### config.mk
export PLATFORM = asap7
export DESIGN_NAME = div_sched
export DESIGN_NICKNAME = d
export VERILOG_FILES = /design/src/rtl/div_sched.sv
export SDC_FILE = /design/constraint.sdc
export NUM_CORES = 1
export LEC_CHECK = 0
export ABC_AREA = 1
export BUFFER_PORTS_ARGS = -buffer_cell BUFx2_ASAP7_75t_R
export CORE_ASPECT_RATIO = 2
export CORE_MARGIN = 1.2
export CORE_UTILIZATION = 30
export CORNER = BC
export DETAILED_ROUTE_END_ITERATION = 10
export GPL_TIMING_DRIVEN = 0
export SETUP_SLACK_MARGIN = 5.0
export SYNTH_ARGS = -nofsm -noshare
export SYNTH_HDL_FRONTEND = slang
export SYNTH_SLANG_ARGS = --single-unit
### constraint.sdc
# times in ps, capacitances in fF
create_clock -name clk -period 190 [get_ports clk]
set_clock_uncertainty 10 [all_clocks]
set_input_delay 38 -clock clk [delete_from_list [all_inputs] [get_ports clk]]
set_output_delay 38 -clock clk [all_outputs]
set_load 1 [all_outputs]
### src/rtl/div_sched.sv
// div_sched: round-robin scheduler sharing one external iterative divider
// among N requesters.
//
// The winning request's operands are latched. The divider is then reset
// through div_start for one cycle, and the block waits for div_valid. The
// quotient and remainder go back to the winner with a one-cycle resp_valid
// pulse.
//
// Ports:
//   clk, rst            clock, synchronous active-high reset
//   req_valid/req_ready per-requester request level / one-cycle accept pulse
//   req_D, req_d        packed dividends/divisors, requester i at [i*W +: W]
//   resp_valid          one-hot one-cycle result pulse to the owner
//   resp_q, resp_r      quotient/remainder, valid with resp_valid
//   busy                high whenever the FSM is not IDLE
//   div0                divide-by-zero flag, qualified by resp_valid
//   div_D, div_d        latched operands to the divider
//   div_start           divider reset (rst OR state START)
//   div_q, div_r        divider results
//   div_valid           divider done flag
//
// Optional feature: define DIV_ZERO_BYPASS_EN to answer zero-divisor
// requests directly (q = all ones, r = D, div0 = 1) without the divider.
// When it is not defined, div0 is tied low.
module div_sched #(
  parameter int unsigned N = 2,
  parameter int unsigned W = 4
) (
  input  logic           clk,
  input  logic           rst,
  input  logic [N-1:0]   req_valid,
  output logic [N-1:0]   req_ready,
  input  logic [N*W-1:0] req_D,
  input  logic [N*W-1:0] req_d,
  output logic [N-1:0]   resp_valid,
  output logic [W-1:0]   resp_q,
  output logic [W-1:0]   resp_r,
  output logic           busy,
  output logic           div0,
  output logic [W-1:0]   div_D,
  output logic [W-1:0]   div_d,
  output logic           div_start,
  input  logic [W-1:0]   div_q,
  input  logic [W-1:0]   div_r,
  input  logic           div_valid
);

  localparam int unsigned IW = (N > 1) ? $clog2(N) : 1;

  typedef enum logic [1:0] {IDLE, START, WAIT, RESP} state_e;

  state_e        state_q, state_d;
  logic [IW-1:0] ptr_q, ptr_d;
  logic [IW-1:0] gnt_q, gnt_d;
  logic [W-1:0]  opD_q, opD_d;
  logic [W-1:0]  opd_q, opd_d;
  logic [W-1:0]  resq_q, resq_d;
  logic [W-1:0]  resr_q, resr_d;
`ifdef DIV_ZERO_BYPASS_EN
  logic          div0_q, div0_d;
`endif

  logic          any_req;
  logic [IW-1:0] gsel;
  logic [W-1:0]  selD, seld;

  // Rotating-priority search: the first asserted request at or after the
  // pointer, wrapping modulo N.
  always_comb begin
    int unsigned   idx;
    logic [IW-1:0] cur;
    any_req = 1'b0;
    gsel    = '0;
    idx     = 0;
    cur     = '0;
    for (int unsigned k = 0; k < N; k++) begin
      idx = (32'(ptr_q) + k) % N;
      cur = IW'(idx);
      if (!any_req && req_valid[cur]) begin
        any_req = 1'b1;
        gsel    = cur;
      end
    end
  end

  // Operand mux for the selected requester.
  always_comb begin
    selD = '0;
    seld = '0;
    for (int unsigned i = 0; i < N; i++) begin
      if (gsel == IW'(i)) begin
        selD = req_D[i*W +: W];
        seld = req_d[i*W +: W];
      end
    end
  end

  always_comb begin
    state_d    = state_q;
    ptr_d      = ptr_q;
    gnt_d      = gnt_q;
    opD_d      = opD_q;
    opd_d      = opd_q;
    resq_d     = resq_q;
    resr_d     = resr_q;
`ifdef DIV_ZERO_BYPASS_EN
    div0_d     = div0_q;
`endif
    req_ready  = '0;
    resp_valid = '0;

    case (state_q)
      IDLE: begin
        if (any_req) begin
          req_ready[gsel] = 1'b1;
          gnt_d           = gsel;
          opD_d           = selD;
          opd_d           = seld;
          ptr_d           = (gsel == IW'(N - 1)) ? '0 : gsel + 1'b1;
`ifdef DIV_ZERO_BYPASS_EN
          div0_d          = 1'b0;
          if (seld == '0) begin
            // Zero divisor: answer directly and leave the divider untouched.
            resq_d  = '1;
            resr_d  = selD;
            div0_d  = 1'b1;
            state_d = RESP;
          end else begin
            state_d = START;
          end
`else
          state_d         = START;
`endif
        end
      end
      // div_valid may still be high from the previous operation here, so
      // it is not looked at until WAIT.
      START: state_d = WAIT;
      WAIT: begin
        if (div_valid) begin
          resq_d  = div_q;
          resr_d  = div_r;
          state_d = RESP;
        end
      end
      RESP: begin
        resp_valid[gnt_q] = 1'b1;
        state_d           = IDLE;
      end
      default: state_d = IDLE;
    endcase
  end

  always_ff @(posedge clk) begin
    if (rst) begin
      state_q <= IDLE;
      ptr_q   <= '0;
      gnt_q   <= '0;
      opD_q   <= '0;
      opd_q   <= '0;
      resq_q  <= '0;
      resr_q  <= '0;
`ifdef DIV_ZERO_BYPASS_EN
      div0_q  <= 1'b0;
`endif
    end else begin
      state_q <= state_d;
      ptr_q   <= ptr_d;
      gnt_q   <= gnt_d;
      opD_q   <= opD_d;
      opd_q   <= opd_d;
      resq_q  <= resq_d;
      resr_q  <= resr_d;
`ifdef DIV_ZERO_BYPASS_EN
      div0_q  <= div0_d;
`endif
    end
  end

  assign div_D     = opD_q;
  assign div_d     = opd_q;
  assign div_start = rst | (state_q == START);
  assign busy      = (state_q != IDLE);
  assign resp_q    = resq_q;
  assign resp_r    = resr_q;
`ifdef DIV_ZERO_BYPASS_EN
  assign div0      = div0_q & (state_q == RESP);
`else
  assign div0      = 1'b0;
`endif

endmodule
### asap7_excerpts/config.mk
# From asap7/config.mk (excerpt)
# The design's config.mk overrides what is set with ?=.
export DONT_USE_CELLS          = *x1p*_ASAP7* *xp*_ASAP7*
export DONT_USE_CELLS          += SDF* ICG*
export IO_PLACER_H             ?= M4
export IO_PLACER_V             ?= M5
export PLACE_DENSITY ?= 0.60
export MIN_ROUTING_LAYER       ?= M2
export MIN_CLK_ROUTING_LAYER   ?= M4
export MAX_ROUTING_LAYER       ?= M7
### asap7_excerpts/tech.lef
# From asap7/lef/asap7_tech_1x_201209.lef (excerpt)
LAYER M1
  TYPE ROUTING ;
  DIRECTION VERTICAL ;
  PITCH 0.036 ;
  WIDTH 0.018 ;
END M1
LAYER M2
  TYPE ROUTING ;
  DIRECTION HORIZONTAL ;
  WIDTH 0.018 ;
  PITCH 0.045 0.036 ;
END M2
LAYER M3
  TYPE ROUTING ;
  DIRECTION VERTICAL ;
  PITCH 0.036 ;
  WIDTH 0.018 ;
END M3
LAYER M4
  TYPE ROUTING ;
  DIRECTION HORIZONTAL ;
  PITCH 0.048 ;
  WIDTH 0.024 ;
END M4
LAYER M5
  TYPE ROUTING ;
  DIRECTION VERTICAL ;
  PITCH 0.048 ;
  WIDTH 0.024 ;
END M5
LAYER M6
  TYPE ROUTING ;
  DIRECTION HORIZONTAL ;
  PITCH 0.064 ;
  WIDTH 0.032 ;
END M6
LAYER M7
  TYPE ROUTING ;
  DIRECTION VERTICAL ;
  PITCH 0.064 ;
  WIDTH 0.032 ;
  TYPE ROUTING ;
  DIRECTION VERTICAL ;
END M7
# From asap7/lef/asap7sc7p5t_28_R_1x_220121a.lef (excerpt)
SITE asap7sc7p5t
  CLASS CORE ;
  SIZE 0.054 BY 0.270 ;
END asap7sc7p5t
### asap7_excerpts/setRC.tcl
# From asap7/setRC.tcl (excerpt)
# Resistance in kohm and capacitance in fF, per um of wire. Final timing uses extracted values instead.
set_layer_rc -layer M2 -resistance 4.62311E-02 -capacitance 1.84542E-01
set_layer_rc -layer M3 -resistance 3.63251E-02 -capacitance 1.53955E-01
set_layer_rc -layer M4 -resistance 2.03083E-02 -capacitance 1.89434E-01
set_layer_rc -layer M5 -resistance 1.93005E-02 -capacitance 1.71593E-01
set_layer_rc -layer M6 -resistance 1.18619E-02 -capacitance 1.76146E-01
set_layer_rc -layer M7 -resistance 1.25311E-02 -capacitance 1.47030E-01
set_wire_rc -signal -resistance 3.23151E-02 -capacitance 1.73323E-01
set_wire_rc -clock -resistance 5.13971E-02 -capacitance 1.44549E-01
### asap7_excerpts/cells.lib
/* Excerpt of the cell library that the flow read, with its values unchanged. Cells: for some kinds
   of gate, the type with the most total area after synthesis of the first run. Some cells of the
   worst setup path after synthesis of the first run are included. Some of that path's arcs have
   their delay table, in full. The other tables are samples, cut to their first index points. Units
   and nominal conditions, the same in each file, are given once. Other cells, attributes and tables
   are omitted. */
/* asap7/lib/NLDM/asap7sc7p5t_AO_RVT_FF_nldm_211120.lib.gz */
library (asap7sc7p5t_AO_RVT_FF_nldm_211120) {
  delay_model : table_lookup;
  capacitive_load_unit (1,ff);
  leakage_power_unit : "1pW";
  time_unit : "1ps";
  voltage_unit : "1V";
  input_threshold_pct_fall : 50;
  input_threshold_pct_rise : 50;
  nom_temperature : 0;
  nom_voltage : 0.77;
  output_threshold_pct_fall : 50;
  output_threshold_pct_rise : 50;
  slew_lower_threshold_pct_fall : 10;
  slew_lower_threshold_pct_rise : 10;
  slew_upper_threshold_pct_fall : 90;
  slew_upper_threshold_pct_rise : 90;
  operating_conditions (PVT_0P77V_0C) {
    process : 1;
    temperature : 0;
    voltage : 0.77;
  }
  power_lut_template (power_template_7x7_x1) {
    variable_1 : input_transition_time;
    variable_2 : total_output_net_capacitance;
  }
  cell (AOI211x1_ASAP7_75t_R) {
    area : 0.17496;
    leakage_power () {
      value : 49.4074;
    }
    pin (Y) {
      direction : output;
      function : "(!A1 * !B * !C) + (!A2 * !B * !C)";
      internal_power () {
        related_pin : "C";
        when : "(!A1 * !A2 * !B)";
        rise_power (power_template_7x7_x1) {
          index_1 ("5, 10");
          index_2 ("0.72, 1.44");
          values ( \
            "0.29135, 0.29643", \
            "0.284851, 0.288301" \
          );
        }
      }
    }
    pin (A1) {
      direction : input;
      capacitance : 0.91577;
    }
    pin (A2) {
      direction : input;
      capacitance : 0.997;
    }
    pin (B) {
      direction : input;
      capacitance : 0.975073;
    }
    pin (C) {
      direction : input;
      capacitance : 1.05968;
    }
  }
}
/* asap7/lib/NLDM/asap7sc7p5t_INVBUF_RVT_FF_nldm_220122.lib.gz */
library (asap7sc7p5t_INVBUF_RVT_FF_nldm_211120) {
  lu_table_template (delay_template_7x7_x1) {
    variable_1 : input_net_transition;
    variable_2 : total_output_net_capacitance;
  }
  cell (INVx1_ASAP7_75t_R) {
    area : 0.04374;
    leakage_power () {
      value : 32.6162;
    }
    pin (Y) {
      direction : output;
      function : "!A";
      timing () {
        related_pin : "A";
        timing_sense : negative_unate;
        timing_type : combinational;
        cell_fall (delay_template_7x7_x1) {
          index_1 ("5, 10, 20, 40, 80, 160, 320");
          index_2 ("0.72, 1.44, 2.88, 5.76, 11.52, 23.04, 46.08");
          values ( \
            "4.69356, 6.37879, 9.72935, 16.3992, 29.7051, 56.2699, 109.458", \
            "5.91043, 7.93671, 11.3697, 17.9746, 31.2557, 57.8164, 110.967", \
            "7.4414, 10.1602, 14.3589, 21.2492, 34.4354, 61.0358, 114.182", \
            "9.35102, 13.0167, 18.6943, 27.2499, 40.9069, 67.4718, 120.526", \
            "11.6061, 16.525, 24.021, 35.6269, 53.035, 80.1167, 133.667", \
            "14.0438, 20.6049, 30.6629, 45.8437, 69.4384, 104.651, 159.314", \
            "15.9662, 24.7547, 38.2493, 58.9832, 90.5531, 137.12, 207.424" \
          );
        }
      }
    }
    pin (A) {
      direction : input;
      capacitance : 0.683716;
    }
  }
}
/* asap7/lib/NLDM/asap7sc7p5t_SIMPLE_RVT_FF_nldm_211120.lib.gz */
library (asap7sc7p5t_SIMPLE_RVT_FF_nldm_250407) {
  lu_table_template (delay_template_7x7) {
    variable_1 : input_net_transition;
    variable_2 : total_output_net_capacitance;
  }
  cell (NAND2x2_ASAP7_75t_R) {
    area : 0.1458;
    pin (Y) {
      direction : output;
      function : "(!A) + (!B)";
      timing () {
        related_pin : "A";
        timing_sense : negative_unate;
        timing_type : combinational;
        cell_rise (delay_template_7x7) {
          index_1 ("5, 10, 20, 40, 80, 160, 320");
          index_2 ("1.44, 2.88, 5.76, 11.52, 23.04, 46.08, 92.16");
          values ( \
            "7.70223, 9.71987, 13.6363, 21.3366, 36.6264, 67.135, 128.084", \
            "9.34862, 11.3785, 15.3199, 23.0438, 38.3531, 68.8662, 129.848", \
            "12.2252, 14.6549, 18.7669, 26.515, 41.8539, 72.3806, 133.367", \
            "16.3774, 19.5022, 24.8643, 33.517, 48.88, 79.4439, 140.475", \
            "22.4811, 26.5498, 33.5988, 44.9362, 62.9085, 93.5507, 154.657", \
            "31.7285, 37.1278, 46.3945, 61.2255, 84.9883, 121.485, 183.076", \
            "46.8582, 53.7978, 65.5195, 85.1937, 116.415, 164.683, 238.864" \
          );
        }
      }
    }
    pin (A) {
      direction : input;
      capacitance : 2.09909;
    }
    pin (B) {
      direction : input;
      capacitance : 2.22176;
    }
  }
}
/* asap7/lib/NLDM/asap7sc7p5t_SEQ_RVT_FF_nldm_220123.lib */
library (asap7sc7p5t_SEQ_RVT_FF_nldm_220123) {
  power_lut_template (passive_power_template_7x1) {
    variable_1 : input_transition_time;
  }
  cell (DFFHQNx1_ASAP7_75t_R) {
    area : 0.2916;
    leakage_power () {
      value : 150.698;
    }
    pin (QN) {
      direction : output;
      function : "IQN";
    }
    pin (CLK) {
      direction : input;
      capacitance : 0.52201;
      internal_power () {
        when : "(!D * !QN)";
        fall_power (passive_power_template_7x1) {
          index_1 ("5, 10, 20");
          values ( \
            "0.729938, 0.724046, 0.718802" \
          );
        }
      }
    }
    pin (D) {
      direction : input;
      capacitance : 0.62135;
    }
    ff (IQN,IQNN) {
      clocked_on : "CLK";
      next_state : "!D";
    }
  }
}
Word-level counts from Yosys, hierarchy flattened. Cells that the tools add are included.

Register bits: 20. Bits in latches: 0. Bits in writable memories: 0. Bits in read-only memories: 0. Input port bits: 29. Output and inout port bits: 23. Logic and storage cells: 51. Memories kept: 0.

$add $sub $neg: 2. Multipliers: 0. Div/mod/pow operators: 0. Order comparisons: 6. Equality and inequality tests: 5. Shift operators: 0. Muxes and demuxes: 21. Bitwise gates (word level): 1. Reduce and logical (&&, ||, !) cells: 9.

Operators with widths (count): $mux 1 (11); $mux 2 (5); $lt 1x2->1 const B (4); $mux 4 (2); $pmux 2 s4 (1); $reduce_and 2->1 (3); $eq 2x2->1 const B (2); $ne 2x2->1 const B (2); $logic_and 1x1->1 (3); $add 1x1->1 const B (2); $demux 1 s1 (2); $eq 2x1->1 const B (1); $ge 1x1->1 const B (2); $logic_not 2->1 (1); $reduce_bool 2->1 (1); $logic_not 1->1 (1); $or 1x1->1 (1).

Depth between registers and ports, before layout. Gate-level depths: netlist of the first run.

Depth after elaboration: 12. Gate-level depth with buffers: 6. Depth with buffers taken out: 5.

Least setup slack after synthesis of the first run. OpenSTA, ideal clock, no wires.

Kind: register to output. Start point: reg state_q[1]. End point: out req_ready[1]. Arrival: 128.4 ps. Required time: 142.0 ps. Setup slack: 13.6 ps. Stages on the path, launching flop included: 6. Path buffers: 1. Cells stage by stage: DFFHQNx1 > NAND2x2 > NOR2x2 > BUFx12f > NAND2x2 > INVx1.

Cells in the longest elaborated chain, start to end: 2.

RTL lines: start: declaration (RTL line 52) `state_e state_q, state_d;`; start signal: assignment (RTL line 167) `state_q <= state_d;`; $logic_not 2->1 (RTL line 112) `case (state_q)`; $mux 2 (RTL line 112); end: declaration (RTL line 32) `output logic [N-1:0] req_ready,`.

Every way passes these cells.

Final worst setup path of the first run. Same ends and word-level chain as after synthesis.

Use of the excerpt's cells after synthesis of the first run.
Instances and area: DFFHQNx1 (count 20, area of all instances 5.832 µm²); AOI211x1 (count 15, area of all instances 2.624 µm²); INVx1 (count 36, area of all instances 1.575 µm²); NAND2x2 (count 5, area of all instances 0.729 µm²); other types (17) (count 70, area of all instances 7.407 µm²); total (count 146, area of all instances 18.167 µm²).

Worst setup path after synthesis of the first run, arc by arc. OpenSTA, ideal clock, no wires.

Kind: register to output. Clock arrival at the launching flip-flop: 0.0 ps.

Arcs: DFFHQNx1 (arc CLK->QN, edge in and out rise->fall, slew at the input 0.0 ps, load capacitance 6.94 fF, cell delay 51.9 ps); NAND2x2 (arc A->Y, edge in and out fall->rise, slew at the input 43.6 ps, load capacitance 3.68 fF, cell delay 21.7 ps); NOR2x2 (arc A->Y, edge in and out rise->fall, slew at the input 24.3 ps, load capacitance 5.64 fF, cell delay 17.8 ps); BUFx12f (arc A->Y, edge in and out fall->fall, slew at the input 21.5 ps, load capacitance 14.17 fF, cell delay 19.6 ps); NAND2x2 (arc A->Y, edge in and out fall->rise, slew at the input 11.0 ps, load capacitance 1.91 fF, cell delay 10.3 ps); INVx1 (arc A->Y, edge in and out rise->fall, slew at the input 11.8 ps, load capacitance 1.00 fF, cell delay 7.0 ps).

Arrival: 128.4 ps. Required time: 142.0 ps. Setup slack: 13.6 ps.

==> metrics.cfg, run 1 <==
[status]
status = complete, but fails checks
violations = negative setup slack

[job]
maxCapViolations = 0

[logic_synthesis]
syn_area_um2 = 18.2
synth-seq-area-share = 0.321
synth_cell_type_count = 21
synthFlopType = DFFHQNx1
synth.net_count = 175
synth_area_leaders = DFFHQNx1 (32%), AOI211x1 (14%), AOI21x1 (12%)
async_reset_ff_frac = 0
ys_ff_latch = 20
netlist_top_cells_count = INVx1 (36), DFFHQNx1 (20), AOI21x1 (18)
syn_area_per_cell_um2 = 0.124
yosysWarnings = 1
yosys.area.top_type = DFFHQNx1
netlist.area_leader.share = 0.321
synth_cells = 146
yosysMostFrequentCell = INVx1

[cells_and_area]
layout-drive-gt1-share = 0.412
fill_cells = 314
nets = 234
area_delta_synth_final_pct = 37.8
antenna_cells = 0
final_util = 0.425
design_area_um2 = 25.0

[global_routing]
grt_pass1_wl_um = 605
grt_max_degree = 12
grt_usage = 0.0456
first_global_vias = 1424
grt-ovfl-total = 0

[clock_network]
cts_tree = done
root_buffer = BUFx4
cts_buffers = 3
htree_num_levels = 1
clk_pin_slew_ps = 18
cts.sinks = 20
clkLatencyLatePin_ps = 39
clockBufferDepth = 2

[drt]
first_pass_iters = 2
vias = 1269
viasPerCell = 4.47
drt-initial-drc-count = 14
wl_m4_um = 43
ant_nets = 0
wl_m3_um = 188
wl_m2_um = 120
wirelength_um = 370
routedWlPerCell_um = 1.30
route.detailed.drc = 0

[worst_setup_path]
worst-r2r-setup-slack_ps = 23
required_ps = 142
arrival_ps = 160
crit_path_end_kind = primary output
startpoint_type = register
worst_r2r_endpoint = resp_r[2]
r2r-start = state_q[0]
startpoint = state_q[1]
crit_type = register to primary output
reg2reg_depth = 7
cp-endpoint = req_ready[1]
crit_fanout = 3

[power_and_ir_drop]
leakage_uw = 0.0129
p_per_area_mw_per_mm2 = 17600
vdd_drop_max_v = 0.00520

[sta]
fin_crit_ps = 208
fmax_mhz = 4810
rsz0062_at_grt = true
fin_crit_sh = 1.09
finalHoldViolCount = 0
worstMarginPinSlew_ps = 48.9
layout_setup_ws_ps = -17.9
maxSlewViolCount = 0
relSlewSlack = 0.847
finalSetupViolations = 4

[floorplanning]
die_x_um = 7.90
die_h_um = 13.4
num_rows = 40
core_um2 = 58.9
start_util = 0.308
ios = 52
dieArea_um2 = 106

[placement]
dp_hpwl_um = 302
numPortBuffers = 48
dpl_cell_area_um2 = 24.0
place_congestion = 0.492

[hold_path]
hold_class = primary input to register

==> worst max-delay path: stages, from the launching register on <==
cell and delay (ps):
DFFHQNx2 49, NAND2x2 14, NOR2x2 15, BUFx12f 16
NAND2x2 7, INVx1 6, BUFx3 13
==> power breakdown <==
part	internal (uW)	switching, uW	total [uW]
clock network	50.7	51.0	102
logic	67.7	83.0	151
registers	180	7.40	187
==> how the worst min path moves through the flow <==
stage	start	end	depth (start not counted)
floorplan	resp_q[1]	resp_q[1]	1
global placement	resp_q[2]	resp_q[2]	1
detailed placement	resp_r[2]	resp_r[2]	1
CTS	div_r[1]	resp_r[1]	3
global route	div_q[2]	resp_q[2]	3
finish	div_q[0]	resp_q[0]	2
==> area by class of cell <==
type | count | area (um2) | share of cell area
multi-input combinational | 77 | 9.33 | 0.373
sequential | 20 | 5.86 | 0.234
timing repair buffer | 54 | 4.08 | 0.163
tap | 80 | 2.33 | 0.0932
inverter | 40 | 1.84 | 0.0734
buffer | 8 | 1.12 | 0.0448
clock buffer | 4 | 0.423 | 0.0169
tie | 1 | 0.0437 | 0.00175
==> per-stage QoR <==
stage / cells / setup TNS [ps] / power (uW) / hold slack (ps) / worst slack, ps
final: 284 / -48.8 / 439 / 1.76 / -17.9
after global routing: 284 / -71.7 / 456 / 0.833 / -23.9
after CTS: 284 / -50.2 / 445 / 1.64 / -18.0
after detailed placement: 274 / -5.27 / 336 / 30.1 / -5.27
after global placement: 274 / -5.18 / 335 / 30.2 / -5.18
after floorplan: 146 / 0 / 296 / 29.0 / 13.6
==> routing by layer <==
layer,GRT usage,vias up,part of all wire
M5,0.0192,0,0.049
M2,0.0765,614,0.32
M4,0.0279,25,0.12
M6,0,0,0
M3,0.0980,65,0.51
M1,-,565,-
M7,0,-,0
==> cell usage in the layout, fill, tap and decap left out, drive strengths merged <==
cell     n
AO21     1
AND3     1
OA21     2
OAI21    8
INV     40
BUF     66
OA211    1
OR2      1
NAND2   16
TIELO    1
AOI21   18
DFFHQN  20
NOR2    14
AOI211  15
==> flip-flops by register name, summed over array words and instances (netlist names) <==
register  cells
div_D         4
div_d         4
gnt_q         1
ptr_q         1
resp_q        4
resp_r        4
state_q       2
==> timing repair <==
item / 4_1_cts / 5_1_grt
gates resized for setup: 4 / 1
endpoints found under the setup margin: 5 / 5
pin swaps: 5 / 0
setup buffers: 6 / 0
hold buffers: 0 / 0
==> cells by family (layout without fill, tap and decap cells) <==
logic type	count (synthesis)	after routing	share of synthesized area
buf+inv	48	106	0.163
compound gates	45	45	0.334
flops	20	20	0.321
simple gates	32	32	0.180
other cells	1	1	0.00241
Note: power is estimated with default switching activity, not from simulation.
==> run 2, diff against run 1 <==
CELL_PAD_IN_SITES_DETAIL_PLACEMENT = 0   (was not set)
CELL_PAD_IN_SITES_GLOBAL_PLACEMENT = 1   (was not set)
PLACE_DENSITY_LB_ADDON = 0.1   (was not set)
clock period = 255 ps   (was 190 ps; I/O delays follow)
==> run 2 against run 1 <==
  * The flow now finishes without violations
  * Clock-buffer cell count fell by 1
  * First-iteration DRC count fell by 57%
  * Utilization fell by 1.2 points
  * Largest power group unchanged
==> metrics.cfg, run 2 (synthesis gave the netlist of run 1 again) <==
[worst_setup_path]
slowest_delay_ps = 56  ; +7 ps
crit_path_end_kind = primary output
cpMostUsedCell = NAND2x2
cp_slowest_cell = DFFHQNx2
worst-r2r-setup-slack_ps = 96  ; +72 ps
cp_top_family = flip-flops
crit_type = register to primary output
startpoint_type = register
arrival_ps = 182  ; +22 ps
critPathBufInv = 3  ; unchanged
crit_fanout = 10  ; +7
required_ps = 194  ; +52 ps
crit_chain = NAND2x2 -> NOR2x2 -> BUFx12f -> NAND2x2 -> INVx1 -> BUFx2

[sta]
maxSlewViolCount = 0  ; unchanged
setup-tns-final_ps = 0  ; +48.8 ps
worstMarginPinSlew_ps = 47.4  ; -1.51 ps
finalHoldViolCount = 0  ; unchanged
holdWs_ps = 15.0  ; +13.3 ps
rsz0062_at_grt = false
fmax_mhz = 4120
finalSetupViolations = 0  ; -4
fin_crit_ps = 243
relSlewSlack = 0.852  ; +0.00472
fin_crit_sh = 0.952

[clock_network]
clkLatencyLatePin_ps = 38  ; about the same
clockBufferDepth = 2  ; unchanged
cts_buffers = 3  ; unchanged
cts.sinks = 20  ; unchanged
cts_tree = done
clk_pin_slew_ps = 17  ; about the same
root_buffer = BUFx4
htree_num_levels = 1  ; unchanged

[status]
status = completed

[floorplanning]
core_um2 = 58.9  ; unchanged
die_x_um = 7.90  ; unchanged
num_rows = 40  ; unchanged
dieArea_um2 = 106  ; unchanged
ios = 52  ; unchanged
die_h_um = 13.4  ; unchanged
start_util = 0.308  ; unchanged

[power_and_ir_drop]
vdd_drop_max_v = 0.00476  ; -8.4%
leakage_uw = 0.0122  ; -5.5%
p_per_area_mw_per_mm2 = 12600  ; -28%

[placement]
place_congestion = 0.457  ; -7.0%
dpl_cell_area_um2 = 24.0  ; unchanged
numPortBuffers = 48  ; unchanged
dp_hpwl_um = 321  ; +6.1%

[cells_and_area]
area_delta_synth_final_pct = 33.9
mostFrequentLayoutCells = BUFx2 (51), INVx1 (36), DFFHQNx1 (19)
fill_cells = 334  ; +6.4%
design_area_um2 = 24.3  ; -2.9%
layout-drive-gt1-share = 0.386  ; -0.0260
antenna_cells = 0  ; unchanged
nets = 228  ; -2.6%
final_common_cell = BUFx2
regArea_um2 = 5.85  ; -0.25%
multi_input_area_um2 = 9.33  ; unchanged

[job]
maxCapViolations = 0  ; unchanged

[drt]
vias = 1207  ; -4.9%
wirelength_um = 353  ; -4.6%
routedWlPerCell_um = 1.27  ; -2.2%
drt-initial-drc-count = 6  ; -8
ant_nets = 0  ; unchanged
first_pass_iters = 2  ; unchanged
viasPerCell = 4.36  ; -2.5%
route.detailed.drc = 0  ; unchanged

[global_routing]
grt-ovfl-total = 0  ; unchanged
grt_usage = 0.0438  ; -0.00177
grt_pass1_wl_um = 589  ; -2.6%
first_global_vias = 1342  ; -5.8%
grt_max_degree = 11  ; -1

[hold_path]
hold_class = primary input to register

[run 2: metal layers]
metal	GRT usage	vias up	routed length [um]
M7	0	-	0
M6	0	0	0
M5	0.0176	0	15
M4	0.0235	21	46
M3	0.0957	65	182
M2	0.0754	569	110
M1	-	552	-
[run 2: final timing paths]
| kind | cells past startpoint | from | to |
|---|---|---|---|
| max | 6 | state_q[1] | req_ready[1] |
| min | 3 | div_r[2] | resp_r[2] |
| max reg2reg | 6 | state_q[0] | resp_r[2] |
| min reg2reg | 1 | resp_r[2] | resp_r[2] |
[run 2: per-stage QoR]
step / std cells / power, uW / setup slack (ps) / utilization
2_1_floorplan: 146 / 221 / 65.6 / -
3_3_place_gp: 274 / 249 / 45.6 / 0.407
3_5_place_dp: 274 / 250 / 45.7 / 0.407
4_1_cts: 277 / 312 / 9.73 / 0.413
5_1_grt: 277 / 318 / 5.56 / 0.413
6_report: 277 / 307 / 12.3 / 0.413
[run 2: where the power goes]
| group | internal, uW | leakage (uW) | switching (uW) |
|---|---|---|---|
| registers | 134 | 0.00330 | 6.87 |
| logic | 44.7 | 0.00870 | 58.2 |
| clock network | 28.5 | 0.000228 | 35.5 |
[run 2: timing repair]
action | in CTS | in global routing
hold buffers | 0 | 0
gates resized for setup | 1 | 0
setup buffers | 0 | 0
endpoints found under the setup margin | 1 | 0
[run 2: area by class of cell]
| type | count | area share |
|---|---|---|
| Multi-Input combinational cell | 77 | 0.384 |
| Timing Repair Buffer | 48 | 0.144 |
| Tap cell | 80 | 0.0959 |
| Inverter | 40 | 0.0755 |
| Clock buffer | 3 | 0.0126 |
| Tie cell | 1 | 0.00180 |
| Buffer | 8 | 0.0462 |
| Sequential cell | 20 | 0.240 |
[run 2: worst register-to-register path, stage delays in order (launching register included)]
cell      delay, ps
DFFHQNx1         51
INVx3            14
NOR2x2           10
NAND2x2          20
BUFx6f           22
NOR2x1           11
AOI211x1         10
==> run 3, diff against run 2 <==
CORE_ASPECT_RATIO = not set   (was 2)
CTS_CLUSTER_SIZE = 20   (was not set)
==> run 3 against run 2 <==
  * Register-to-register slack lost 4 ps
  * Wire length shrank 0.28%
  * Combinational power is essentially flat
  * Via count grew 2.7%
  * Worst hold slack gained 3.1 ps
  * Design area shrank 2.0%
  * Clock power is essentially flat
  * Total power grew 0.50%
  * Worst setup slack gained 8.1 ps
  * Cell count shrank 7.6%
  * Critical path depth is the same
  * Critical endpoint unchanged
==> metrics.cfg, run 3 (synthesis gave the netlist of run 1 again) <==
[status]
status = completed

[drt]
route.detailed.drc = 0  ; unchanged
first_pass_iters = 2  ; unchanged
routedWlPerCell_um = 1.38  ; +7.9%
ant_nets = 0  ; unchanged
vias = 1240  ; +2.7%
wirelength_um = 352  ; -0.28%
viasPerCell = 4.84  ; +11%
drt-initial-drc-count = 6  ; unchanged

[global_routing]
grt_max_degree = 12  ; +1
use_m3 = 0.0788  ; -0.0170
grt_use_m4 = 0.0288  ; +0.00538
grt_pass1_wl_um = 600  ; +1.9%
grt_usage = 0.0454  ; +0.00154
grt_busiest_layer = M2
grt-ovfl-total = 0  ; unchanged
grtUsagem2 = 0.0975  ; +0.0222
first_global_vias = 1347  ; +0.37%

[placement]
dp_hpwl_um = 297  ; -7.5%
place_congestion = 0.523  ; +14%
place_ws_ps = 46.2  ; +0.413 ps
numPortBuffers = 48  ; unchanged

[worst_setup_path]
required_ps = 194  ; about the same
arrival_ps = 174  ; -8 ps
worst-r2r-setup-slack_ps = 92  ; -4 ps
cp-endpoint = req_ready[1]
crit_type = register to primary output
startpoint = state_q[0]
worst_r2r_endpoint = resp_q[0]
r2r-start = state_q[1]
crit_path_end_kind = primary output
reg2reg_depth = 6  ; unchanged
crit_fanout = 10  ; unchanged
startpoint_type = register

[floorplanning]
ios = 52  ; unchanged
dieArea_um2 = 104  ; -2.1%
die_x_um = 10.2  ; +29%
die_h_um = 10.2  ; -24%
core_um2 = 58.4  ; -0.89%
num_rows = 28  ; -30%
start_util = 0.311  ; +0.00277

[clock_network]
clockBufferDepth = 2  ; unchanged
cts_tree = done
cts.sinks = 20  ; unchanged
htree_num_levels = 1  ; unchanged
hold_buffers = 0  ; unchanged
clkLatencyLatePin_ps = 34  ; -4 ps
clk_pin_slew_ps = 26  ; +9 ps
cts_buffers = 3  ; unchanged
root_buffer = BUFx2

[cells_and_area]
final_common_cell = BUFx2
layout-drive-gt1-share = 0.395  ; +0.00921
antenna_cells = 0  ; unchanged
mostFrequentLayoutCells = BUFx2 (54), INVx1 (36), DFFHQNx1 (19)
area_delta_synth_final_pct = 31.1
nets = 230  ; +0.88%

[sta]
worstMarginPinSlew_ps = 45.8  ; -1.59 ps
setup-tns-final_ps = 0  ; unchanged
finalSetupViolations = 0  ; unchanged
fin_crit_sh = 0.920  ; -0.0316
relSlewSlack = 0.857  ; +0.00498
fin_crit_ps = 235  ; -8.06 ps
layout_setup_ws_ps = 20.4  ; +8.06 ps
finalHoldViolCount = 0  ; unchanged
rsz0062_at_grt = false
fmax_mhz = 4260  ; +3.4%
maxSlewViolCount = 0  ; unchanged

[power_and_ir_drop]
p_per_area_mw_per_mm2 = 13000  ; +2.6%
leakage_uw = 0.0124  ; +1.6%
vdd_drop_max_v = 0.00230  ; -52%

[job]
maxCapViolations = 0  ; unchanged

[hold_path]
hold_class = primary input to register

## run 3: changes by cell type in the layout (fill, tap and decap cells not counted), sizes merged
cell	change
BUF	+3
## run 3: stage by stage
stage	std cells	hold slack [ps]	total power (uW)	instance area (um2)	utilization
2_1_floorplan	146	29.0	221	18.2	-
3_3_place_gp	250	30.2	249	23.3	0.399
3_5_place_dp	250	30.0	249	23.3	0.399
4_1_cts	254	17.7	311	23.6	0.405
5_1_grt	256	16.6	321	23.8	0.408
6_report	256	18.1	309	23.8	0.408
## run 3: cell type report
class / count / area [um2]
plain buffers: 8 / 1.12
repair buffers: 50 / 3.67
multi-input cells: 77 / 9.33
clock buffers: 4 / 0.335
tie cells: 1 / 0.0437
inverters: 40 / 1.84
fillers: 314 / 34.6
well taps: 56 / 1.63
flip-flops and latches: 20 / 5.85
## run 3: how the worst min path moves through the flow
stage	from	to	cells past startpoint
2_1_floorplan	resp_q[1]	resp_q[1]	1
3_3_place_gp	resp_r[0]	resp_r[0]	1
3_5_place_dp	resp_q[2]	resp_q[2]	1
4_1_cts	div_q[0]	resp_q[0]	2
5_1_grt	div_q[0]	resp_q[0]	2
6_report	div_r[0]	resp_r[0]	3
## run 3: worst max-delay path, stage by stage (launching register included)
cell      delay [ps]
DFFHQNx1          53
NAND2x2           17
NOR2x2            17
BUFx12f           19
NAND2x2           11
INVx1              6
BUFx2             14
## run 3: what timing repair did
item                       4_1_cts  5_1_grt
gates resized for setup          0        1
setup endpoints to repair        0        1
setup buffers                    0        2
## run 3: report_power, final
group	internal, uW	total, uW	switching [uW]
Combinational	46.3	106	59.7
Clock	25.5	63.6	38.1
Sequential	133	139	6.18
## run 3: metal layers
| metal | vias up | routed length (um) |
|---|---|---|
| M1 | 557 | - |
| M2 | 593 | 142 |
| M3 | 66 | 145 |
| M4 | 24 | 44 |
| M5 | 0 | 19 |
| M6 | 0 | 0 |
| M7 | - | 0 |
